<file path="src/rtl/wb_sdram_pkg.sv">
// Shared definitions for the SDRAM Wishbone front end and the command
// controller: default address field widths, the row-bank-column address
// split, and the latency arithmetic both sides must agree on.
package wb_sdram_pkg;

    localparam int DEF_ROW_ADDR_BITS = 12;
    localparam int DEF_COL_ADDR_BITS = 9;
    localparam int DEF_BANK_SEL_BITS = 2;
    localparam int DEF_ADDR_BITS     = DEF_BANK_SEL_BITS + DEF_ROW_ADDR_BITS + DEF_COL_ADDR_BITS;

    // Word address layout, MSB first: row, bank, column.
    typedef struct packed {
        logic [DEF_ROW_ADDR_BITS-1:0] row;
        logic [DEF_BANK_SEL_BITS-1:0] bank;
        logic [DEF_COL_ADDR_BITS-1:0] col;
    } sdram_addr_t;

    // Tag carried alongside each in-flight transfer in the ack pipeline.
    typedef enum logic {
        ACK_WRITE = 1'b0,
        ACK_READ  = 1'b1
    } ack_kind_e;

    function automatic sdram_addr_t split_addr(input logic [DEF_ADDR_BITS-1:0] adr);
        return sdram_addr_t'(adr);
    endfunction

    // Accept-to-ack distance: one cycle for the controller to register the
    // command, CAS plus board delay until data is captured, one more to ack.
    function automatic int ack_lat(input int t_cl, input int rd_extra);
        return t_cl + rd_extra + 2;
    endfunction

    // Number of cycles after a read accept during which DQ may carry read data.
    function automatic int rd_busy_cycles(input int t_cl, input int rd_extra);
        return t_cl + rd_extra + 1;
    endfunction

endpackage

</file>
<file path="src/rtl/sdram_ack_pipe.sv">
// Fixed-depth valid/tag shift register that tracks in-flight transfers.
// Ports:
//   clk, sreset      clock and synchronous active-high reset
//   flush            synchronous clear of every valid bit
//   in_valid, in_tag entry pushed into stage 0 each cycle
//   tap_valid/tap_tag stage TAP, used to time the read-data capture
//   out_valid        last stage (DEPTH-1), i.e. the acknowledge
module sdram_ack_pipe #(
    parameter int DEPTH = 5,
    parameter int TAG_W = 1,
    parameter int TAP   = 3
) (
    input  logic             clk,
    input  logic             sreset,
    input  logic             flush,
    input  logic             in_valid,
    input  logic [TAG_W-1:0] in_tag,
    output logic             tap_valid,
    output logic [TAG_W-1:0] tap_tag,
    output logic             out_valid
);

    logic [DEPTH-1:0] valid_q;
    // Tags are only ever looked at up to the tap, so the tag chain stops there.
    logic [TAG_W-1:0] tag_q [TAP+1];

    always_ff @(posedge clk) begin
        if (sreset || flush) begin
            valid_q <= '0;
        end else begin
            valid_q <= {valid_q[DEPTH-2:0], in_valid};
        end
    end

    // Tags need no reset: they are qualified by the valid chain.
    always_ff @(posedge clk) begin
        tag_q[0] <= in_tag;
        for (int i = 1; i <= TAP; i++) begin
            tag_q[i] <= tag_q[i-1];
        end
    end

    assign tap_valid = valid_q[TAP];
    assign tap_tag   = tag_q[TAP];
    assign out_valid = valid_q[DEPTH-1];

endmodule

</file>
<file path="src/rtl/wb_sdram_datapath.sv">
// Wishbone B4 pipelined slave front end for the SDRAM command controller.
// Turns bus strobes into controller command handshakes, drives write data
// onto DQ the cycle the controller issues WRITE, captures read data after
// CAS latency and returns in-order acks at a fixed latency.
// Ports:
//   clk, sreset                      clock, synchronous active-high reset
//   wb_cyc/stb/we/adr/dat_w/sel      Wishbone request side
//   wb_stall/ack/dat_r               Wishbone response side
//   cmd_o_valid/ready/addr/we        command handshake to the controller
//   ram_dq_o/ram_dq_oe/ram_dq_i      SDRAM DQ pins owned by this block
module wb_sdram_datapath
    import wb_sdram_pkg::*;
#(
    parameter int ROW_ADDR_BITS = 12,
    parameter int COL_ADDR_BITS = 9,
    parameter int BANK_SEL_BITS = 2,
    parameter int DATA_BYTES    = 2,
    parameter int T_CL          = 3,
    parameter int RD_EXTRA      = 0,
    parameter int ADDR_BITS     = BANK_SEL_BITS + ROW_ADDR_BITS + COL_ADDR_BITS
) (
    input  logic                    clk,
    input  logic                    sreset,
    input  logic                    wb_cyc,
    input  logic                    wb_stb,
    input  logic                    wb_we,
    input  logic [ADDR_BITS-1:0]    wb_adr,
    input  logic [8*DATA_BYTES-1:0] wb_dat_w,
    input  logic [DATA_BYTES-1:0]   wb_sel,
    output logic                    wb_stall,
    output logic                    wb_ack,
    output logic [8*DATA_BYTES-1:0] wb_dat_r,
    output logic                    cmd_o_valid,
    input  logic                    cmd_o_ready,
    output logic [ADDR_BITS-1:0]    cmd_o_addr,
    output logic                    cmd_o_we,
    output logic [8*DATA_BYTES-1:0] ram_dq_o,
    output logic                    ram_dq_oe,
    input  logic [8*DATA_BYTES-1:0] ram_dq_i
);

    localparam int ACK_LAT   = ack_lat(T_CL, RD_EXTRA);
    localparam int BUSY_LOAD = rd_busy_cycles(T_CL, RD_EXTRA);
    localparam int CNT_W     = $clog2(BUSY_LOAD + 1);

    logic [CNT_W-1:0] busy_cnt;
    logic             rd_busy;
    logic             accept;
    logic             tap_valid;
    logic [0:0]       tap_tag;

    // A write must wait while read data may still be on DQ; reads never wait.
    assign rd_busy     = (busy_cnt != '0);
    assign cmd_o_valid = wb_cyc && wb_stb && !(wb_we && rd_busy);
    assign wb_stall    = !cmd_o_ready || (wb_we && rd_busy);
    assign accept      = cmd_o_valid && cmd_o_ready;
    assign cmd_o_addr  = wb_adr;
    assign cmd_o_we    = wb_we;

    always_ff @(posedge clk) begin
        if (sreset) begin
            busy_cnt <= '0;
        end else if (accept && !wb_we) begin
            busy_cnt <= CNT_W'(BUSY_LOAD);
        end else if (rd_busy) begin
            busy_cnt <= busy_cnt - 1'b1;
        end
    end

    // Write data goes out the cycle the controller has WRITE on the pins.
    // The data register holds between writes; only oe is pulsed.
    always_ff @(posedge clk) begin
        if (sreset) begin
            ram_dq_oe <= 1'b0;
            ram_dq_o  <= '0;
        end else begin
            ram_dq_oe <= accept && wb_we;
            if (accept && wb_we) begin
                ram_dq_o <= wb_dat_w;
            end
        end
    end

    // Dropping wb_cyc abandons everything in flight.
    sdram_ack_pipe #(
        .DEPTH (ACK_LAT),
        .TAG_W (1),
        .TAP   (ACK_LAT - 2)
    ) u_ack_pipe (
        .clk       (clk),
        .sreset    (sreset),
        .flush     (!wb_cyc),
        .in_valid  (accept),
        .in_tag    (!wb_we),
        .tap_valid (tap_valid),
        .tap_tag   (tap_tag),
        .out_valid (wb_ack)
    );

    // Read data is captured one cycle before its ack; skipped if the entry
    // is being flushed so wb_dat_r only ever changes on a real read ack.
    always_ff @(posedge clk) begin
        if (sreset) begin
            wb_dat_r <= '0;
        end else if (tap_valid && tap_tag[0] && wb_cyc) begin
            wb_dat_r <= ram_dq_i;
        end
    end

    // Partial byte writes are not supported; DQM is tied low downstream.
    sel_full_word: assert property (@(posedge clk) disable iff (sreset)
        (wb_cyc && wb_stb) |-> (wb_sel == '1));

endmodule

</file>
<file path="config.mk">
export PLATFORM = ihp-sg13g2
export DESIGN_NAME = wb_sdram_datapath
export DESIGN_NICKNAME = d
export VERILOG_FILES = /design/src/rtl/wb_sdram_pkg.sv /design/src/rtl/sdram_ack_pipe.sv /design/src/rtl/wb_sdram_datapath.sv
export SDC_FILE = /design/constraint.sdc
export NUM_CORES = 1
export LEC_CHECK = 0
export BUFFER_PORTS_ARGS = -buffer_cell sg13g2_buf_2
export CORE_ASPECT_RATIO = 0.6
export CORE_MARGIN = 25
export CORE_UTILIZATION = 42
export CTS_BUF_LIST = sg13g2_buf_4
export DETAILED_ROUTE_END_ITERATION = 16
export GPL_ROUTABILITY_DRIVEN = 0
export PLACE_DENSITY = 0.88
export SKIP_CTS_REPAIR_TIMING = 1
export SLEW_MARGIN = 10
export SYNTH_ARGS = -nofsm -noshare
export SYNTH_HDL_FRONTEND = slang
export SYNTH_SLANG_ARGS = --single-unit
</file>
<file path="constraint.sdc">
create_clock -name clk -period 1.28 [get_ports clk]
set_clock_uncertainty 0.2 [all_clocks]
set_input_delay 0.192 -clock clk [delete_from_list [all_inputs] [get_ports clk]]
set_output_delay 0.192 -clock clk [all_outputs]
set_load 0.02 [all_outputs]
</file>
==> results.yml, run 1 <==
layout:
  n_antenna_cell: 0
  synthToLayoutAreaGrowth_pct: 39.8
  drive_gt1_share_pct: 31.2
  nFillCells: 418
  fin_cells: 346
  regArea_um2: 2210
  multi_input_area_um2: 1240
  layout.nets: 408
routing:
  first_pass_iters: 4
  num_vias: 1718
  antenna_left: 0
  routed_via_density: 4.97
  routed_wirelength_um: 8210
  avgRoutedWirePerCell_um: 23.7
  drc: 0
  drtIter0Drc: 54
synth:
  netlist_top_cells_area: "dfrbpq_1, nor2b_1, buf_1, nand2_1, mux2_1"
  yosysWarnings: 1
  synth_top_cell_area_share_pct: 59.4
  yosysUniqueCellTypes: 19
  synth_area_leader_cell: "dfrbpq_1"
  synth_seq_cells: 45
  yosysSeqAreaShare_pct: 59.4
  syn_avg_cell_area_um2: 18.0
  netlist_area_um2: 3710
  netlist_instances: 206
power_and_ir_drop:
  ir_worst_vdd_mv: 7.71
  total_power_uw: 2670
  cellLeakagePower_uw: 0.224
  power_density_nw_per_um2: 514
floorplanning:
  core_area_um2: 8230
  tap_cells: 0
  ioPinCount: 123
  fp-row-count: 18
  die_area_um2: 21100
  die_x_um: 171
  die_height_um: 123
  initial_core_util_pct: 45.1
global_route:
  grt_usage_pct: 4.86
  grt_remaining_overflow: 0
  grt_pass1_wl_um: 11400
  grt_max_degree: 9
  antenna_found_initial: 0
  grt_pass1_vias: 1695
setup_path:
  cpMaxStageDelayCell: "dfrbpq_1"
  crit_required_ps: 890
  max_stage_delay_ps: 180
  cp.buffers_inverters: 2
  cp-start-kind: "register"
  path_class: "register to output pin"
  cp_max_fo: 4
  crit_top_cell: "nor2_2"
  critPathTopFamily: "simple AND/OR/NAND/NOR gates"
  cp-end-kind: "output pin"
  crit_chain: "buf_2 > nor3_2 > nor2_2 > nor2_2 > buf_8"
  critPathArrivalTime_ps: 850
clocking:
  insertion_delay_ps: 220
  cts_buffer_depth: 2
  htreeDepth: 3
  cts_buffers: 9
  root_buffer: "buf_4"
  cts_tree: "built"
  path_clk_slew_ps: 40
  cts.sinks: 45
sta:
  finalMaxSlewViolations: 0
  final.setup.worst_slack_ps: 36.5
  drv_fanout: 0
  fmax_ghz: 0.804
  tightest_slew_ps: 203
  hold_slack_ps: 0.427
  hold_viol_final: 0
  fin_crit_sh_pct: 97.1
  finalCriticalPeriod_ps: 1240
  max_slew_margin_pct: 91.9
  setup-violations-final: 0
placement:
  place_worst_setup_slack_ps: 61.3
  dp.cells: 314
  dp_hpwl_um: 6500
  io_buffers: 74
hold_path:
  holdCritPathClass: "register to register"
status:
  status: "complete, no violations"
job:
  maxCapViolations: 0
==> state kept, by name, summed over array words and instances (netlist names) <==
name / cells
busy_cnt: 3
wb_dat_r: 16
ram_dq_o: 16
ram_dq_oe: 1
u_ack_pipe.valid_q: 5
u_ack_pipe.tag_q: 4
==> cell usage in the layout (no fill, tap or decap) <==
master / instances
a21oi_1: 17
and2_1: 4
nor2_1: 4
or3_1: 1
mux2_1: 10
nand3_1: 2
buf_1: 13
nand2_1: 34
tiehi: 45
inv_1: 4
nor2_2: 2
dfrbpq_2: 1
buf_2: 82
dlygate4sd3_1: 18
buf_4: 10
buf_8: 5
nor4_1: 2
nor3_2: 2
o21ai_1: 3
and3_1: 1
dfrbpq_1: 44
mux2_2: 6
nor3_1: 2
nor2b_1: 34
==> cells by family (layout without fill, tap and decap cells) <==
group / after synthesis / after routing / share of synthesized area (%)
and+or+nand+nor: 88 / 88 / 20.0
DFF: 45 / 45 / 59.4
buffers and inverters: 36 / 132 / 7.43
other: 1 / 45 / 0.195
muxes: 16 / 16 / 8.11
AOI/OAI and AO/OA: 20 / 20 / 4.89
==> path summary, 6_finish.rpt <==
kind                                     startpoint                  end  slack, ps  cells past startpoint
worst min register to register  u_ack_pipe.tag_q[2]  u_ack_pipe.tag_q[3]        0.4                      0
worst max register to register          busy_cnt[1]          ram_dq_o[0]         40                      6
worst min-delay path            u_ack_pipe.tag_q[2]  u_ack_pipe.tag_q[3]        0.4                      0
worst max-delay path                    busy_cnt[2]          cmd_o_valid         40                      5
==> synth_stat cells <==
master / instances
nor4_1: 2
mux2_1: 10
and2_1: 4
inv_1: 1
nand2_1: 34
nand3_1: 2
nor2b_1: 34
nor3_1: 3
nor3_2: 1
dfrbpq_1: 45
nor2_1: 6
o21ai_1: 3
tiehi: 1
buf_8: 1
buf_1: 34
and3_1: 1
a21oi_1: 17
or3_1: 1
mux2_2: 6
==> per-stage QoR <==
stage                     utilization, %  instance area (um2)  setup TNS, ps
after global routing                63.1                 5190          -15.0
after CTS                           58.7                 4830          -64.0
after global placement              56.9                 4680              0
final                               63.1                 5190              0
after floorplan                        -                 4030              0
after detailed placement            56.9                 4680              0
==> area by class of cell <==
class	instances	share of cell area (%)
clock buffers	9	2.52
multi-input cells	124	23.9
tie cells	45	6.29
inverters	1	0.105
repair buffers	119	24.4
flip-flops and latches	45	42.5
clock inverters	3	0.315
==> power breakdown <==
| part | switching, uW | internal [uW] |
|---|---|---|
| combinational | 81.4 | 112 |
| clock | 289 | 265 |
| sequential | 5.02 | 1920 |
| total | 376 | 2290 |
==> routing by layer <==
metal	GRT usage, %	up-vias	wire length [um]
Metal1	-	913	-
Metal2	10.7	763	4130
Metal3	8.79	42	3910
Metal4	0.104	0	169
Metal5	0	-	0
(Power assumes the default switching activity.)
==> run 2: changes to the inputs <==
Settings changed: PLACE_DENSITY 0.88 to 0.82.
==> run 2 against run 1 <==
The run now ends with hold timing unresolved. Utilization is 0.33 points higher. Largest cell class unchanged. Wire length is 2.2% lower. Flip-flop and latch count stayed put.
==> results.yml, run 2 (synthesis results as in run 1) <==
setup_path:
  cp.buffers_inverters: 2
  rr_worst_depth: 4
  reg2reg_to: "ram_dq_o[1]"
  regToRegSetupSlack_ps: 80
  cpMaxStageDelayCell: "dfrbpq_2"
  max_stage_delay_ps: 200
  cp_max_fo: 5
  critPathArrivalTime_ps: 870
  crit_path_start: "busy_cnt[0]"
  cp-endpoint: "cmd_o_valid"
  crit_required_ps: 890
  cp-end-kind: "output pin"
  critPathTopFamily: "simple AND/OR/NAND/NOR gates"
  path_class: "register to output pin"
  timing.rr.start: "busy_cnt[1]"
  cp_num_cells: 5
  crit_chain: "buf_8 > nor3_2 > nor2_2 > nor2_2 > buf_8"
  cp-start-kind: "register"
layout:
  final_common_cell: "buf_2"
  n_antenna_cell: 0
  final_cell_mix: "buf_2, tiehi, dfrbpq_1, nand2_1, nor2b_1"
  layout.nets: 410
  reg_top3: "ram_dq_o x16, wb_dat_r x16, u_ack_pipe.valid_q x5"
  fin_util_pct: 63.4
  drive_gt1_share_pct: 29.6
  synthToLayoutAreaGrowth_pct: 40.5
clocking:
  htreeDepth: 3
  cts_tree: "built"
  path_clk_slew_ps: 40
  cts_buffer_depth: 2
  cts_buffers: 9
  insertion_delay_ps: 230
  root_buffer: "buf_4"
  cts.sinks: 45
routing:
  num_vias: 1668
  routed_via_density: 4.79
  first_pass_iters: 4
  avgRoutedWirePerCell_um: 23.1
  routed_wirelength_um: 8030
  drc: 0
  drtIter0Drc: 77
  antenna_left: 0
global_route:
  grt_usage_pct: 4.97
  antenna_found_initial: 0
  grt_pass1_vias: 1667
  grt_remaining_overflow: 0
  grt_max_degree: 9
  grt_pass1_wl_um: 11400
power_and_ir_drop:
  ir_worst_vdd_mv: 4.74
  power_density_nw_per_um2: 515
  cellLeakagePower_uw: 0.221
sta:
  fin_crit_sh_pct: 98.3
  drv_fanout: 0
  fmax_ghz: 0.795
  finalMaxSlewViolations: 0
  rsz0062_at_grt: "yes"
  hold_viol_final: 1
  final.setup.worst_slack_ps: 22.2
  finalCriticalPeriod_ps: 1260
  tightest_slew_ps: 248
  hold_slack_ps: -2.21
  max_slew_margin_pct: 90.1
  setup-violations-final: 0
placement:
  dp_hpwl_um: 6330
  io_buffers: 74
  place_worst_setup_slack_ps: 48.3
floorplanning:
  ioPinCount: 123
  die_x_um: 171
  die_height_um: 123
  core_area_um2: 8230
  initial_core_util_pct: 45.1
  fp-row-count: 18
  die_area_um2: 21100
  tap_cells: 0
hold_path:
  hold_path.startpoint: "u_ack_pipe.tag_q[1]"
  holdCritPathClass: "register to register"
status:
  status: "finished with violations"
  violations: "hold timing"
job:
  maxCapViolations: 0
-- run 2: cell types whose count changed in the layout (fill, tap and decap cells not counted), sizes merged --
cell	delta
dlygate4sd3	+5
buf	-3
-- run 2: worst min-delay path by stage --
| stage | to | slack (ps) | cells past startpoint |
|---|---|---|---|
| floorplan | u_ack_pipe.tag_q[1] | -20 | 0 |
| global placement | u_ack_pipe.tag_q[1] | -10 | 0 |
| detailed placement | u_ack_pipe.tag_q[1] | -10 | 0 |
| CTS | wb_dat_r[14] | -80 | 3 |
| global route | ram_dq_o[11] | -1 | 3 |
| finish | u_ack_pipe.tag_q[2] | -2 | 0 |
-- run 2: cell type report --
cell class	instances	area, um2
Clock buffer	9	131
Clock inverter	3	16.3
Fill cell	424	3010
Inverter	1	5.44
Multi-Input combinational cell	124	1240
Sequential cell	45	2210
Tie cell	45	327
Timing Repair Buffer	121	1290
-- run 2: metrics by stage --
step | setup TNS (ps) | total power (uW) | hold slack [ps] | std cells | cell area, um2
2_1_floorplan | 0 | 2060 | -16.4 | 250 | 4030
3_3_place_gp | 0 | 2080 | -14.4 | 312 | 4620
3_5_place_dp | 0 | 2090 | -13.9 | 312 | 4620
4_1_cts | -87.0 | 2650 | -84.1 | 324 | 4770
5_1_grt | -59.2 | 2780 | -0.978 | 348 | 5220
6_report | 0 | 2690 | -2.21 | 348 | 5220
-- run 2: layer usage --
metal,GRT usage (%),up-vias,routed length (um)
Metal2,10.8,734,3890
Metal5,0,-,0
Metal1,-,921,-
Metal3,9.16,13,4090
Metal4,0,0,49
-- run 2: power by group --
part	total [uW]	internal (uW)	switching, uW
clock	571	265	306
sequential	1920	1920	5.24
combinational	195	114	81.1
total	2690	2290	392
-- run 2: worst reg2reg max path, stage by stage (launching register included) --
cell and delay, ps:
dfrbpq_2 200, or3_1 180, nor3_2 130, buf_1 180, mux2_2 210
==> run 3: changes to the inputs <==
Settings changed: CAP_MARGIN set to 20, CELL_PAD_IN_SITES_DETAIL_PLACEMENT set to 0, CELL_PAD_IN_SITES_GLOBAL_PLACEMENT set to 1, CORE_UTILIZATION 42 to 32, GPL_TIMING_DRIVEN set to 0, PLACE_DENSITY 0.82 to 0.83.
==> run 3 against run 2 <==
The flow still finishes with violations (hold timing). Critical path depth unchanged. Critical path type is now register to register. Non-clock buffer count increased by 45. Final cell count increased by 13%. Design area increased by 6.1%. Clock power decreased by 0.7%. Total power increased by 2.2%. Largest cell class unchanged. Register-to-register slack got worse by 50 ps. Largest power group unchanged. Die area increased by 20%. Highest routed layer is now Metal5.
==> results.yml, run 3 (synthesis results as in run 1) <==
status:
  status: "finished with violations"
  violations: "hold timing"
routing:
  antenna_left: 0
  drtIter0Drc: 76
  drc: 0
  num_vias: 1815
  routed_via_density: 4.62
  avgRoutedWirePerCell_um: 25.5
  first_pass_iters: 4
  routed_wirelength_um: 10000
sta:
  tightest_slew_ps: 207
  drv_fanout: 0
  hold_slack_ps: -3.82
  finalMaxSlewViolations: 0
  fmax_ghz: 0.802
  fin_crit_sh_pct: 97.5
  hold_viol_final: 3
  max_slew_margin_pct: 91.8
  final.setup.worst_slack_ps: 32.5
  setup-violations-final: 0
  finalCriticalPeriod_ps: 1250
global_route:
  grt_pass1_wl_um: 13300
  use_metal4_pct: 0
  top_usage_layer: "Metal2"
  grt_remaining_overflow: 0
  grt_max_degree: 9
  grt_usage_pct: 4.93
  metal3_usage_pct: 8.95
  grt_use_metal2_pct: 11.0
  antenna_found_initial: 0
  grt_pass1_vias: 1761
layout:
  multi_input_area_um2: 1230
  layout.nets: 455
  n_antenna_cell: 0
  reg_top3: "ram_dq_o x16, wb_dat_r x16, u_ack_pipe.valid_q x5"
  final_common_cell: "buf_2"
  synthToLayoutAreaGrowth_pct: 49.0
  regArea_um2: 2210
  final_cell_mix: "buf_2, tiehi, dfrbpq_1, buf_1"
  nFillCells: 645
  drive_gt1_share_pct: 31.6
clocking:
  htreeDepth: 3
  cts_buffers: 9
  cts_tree: "built"
  path_clk_slew_ps: 50
  root_buffer: "buf_4"
  insertion_delay_ps: 230
  cts_buffer_depth: 2
  cts.sinks: 45
floorplanning:
  die_x_um: 189
  fp-row-count: 21
  ioPinCount: 123
  tap_cells: 0
  die_area_um2: 25200
  core_area_um2: 11000
  initial_core_util_pct: 33.8
  die_height_um: 133
setup_path:
  cp_max_fo: 8
  cp-end-kind: "register"
  path_class: "register to register"
  cp-start-kind: "register"
  crit_required_ps: 1190
  critPathArrivalTime_ps: 1160
placement:
  io_buffers: 96
  dp_hpwl_um: 8020
  place_worst_setup_slack_ps: -499
power_and_ir_drop:
  cellLeakagePower_uw: 0.369
  power_density_nw_per_um2: 496
  ir_worst_vdd_mv: 3.92
hold_path:
  holdCritPathClass: "register to register"
job:
  maxCapViolations: 0
==> run 3: changes by cell type in the layout (fill, tap and decap cells not counted), sizes merged <==
cell         delta
buf            +47
dlygate4sd3     -2
==> run 3: final timing paths <==
kind                                          start                  end  slack [ps]  cells after the start
worst min-delay path            u_ack_pipe.tag_q[2]  u_ack_pipe.tag_q[3]          -4                      0
worst max register to register          busy_cnt[1]         ram_dq_o[12]          30                      5
worst max-delay path                    busy_cnt[1]         ram_dq_o[12]          30                      5
worst min register to register  u_ack_pipe.tag_q[2]  u_ack_pipe.tag_q[3]          -4                      0
==> run 3: final cells by class <==
type                    instances  area share (%)
multi-input cells             124            22.3
inverters                       1          0.0983
plain buffers                  34            4.75
flip-flops and latches         45            39.9
clock inverters                 3           0.295
clock buffers                   9            2.36
repair buffers                132            24.4
tie cells                      45            5.90
==> run 3: where the power goes <==
group	internal, uW	switching [uW]
Sequential	1920	5.45
Combinational	138	118
Clock	265	302
Total	2320	426
==> run 3: per-layer routing <==
metal	wire [um]	vias up
Metal5	7	-
Metal4	106	2
Metal1	-	1008
Metal2	5280	783
Metal3	4620	22
==> run 3: through the flow <==
| stage | instance area (um2) | std cells | TNS (ps) | power (uW) | utilization (%) |
|---|---|---|---|---|---|
| after global placement | 4900 | 346 | -4020 | 2150 | 44.7 |
| after detailed placement | 4970 | 355 | -8310 | 2160 | 45.3 |
| final | 5540 | 393 | 0 | 2740 | 50.4 |
| after global routing | 5540 | 393 | -91.7 | 2850 | 50.4 |
| after floorplan | 4030 | 250 | 0 | 2060 | - |
| after CTS | 5120 | 367 | -4350 | 2720 | 46.6 |
==> run 3: worst max-delay path: stages (launching register included) <==
cell	delay [ps]
dfrbpq_2	220
or3_1	180
nor3_2	170
buf_8	130
buf_8	80
mux2_1	160
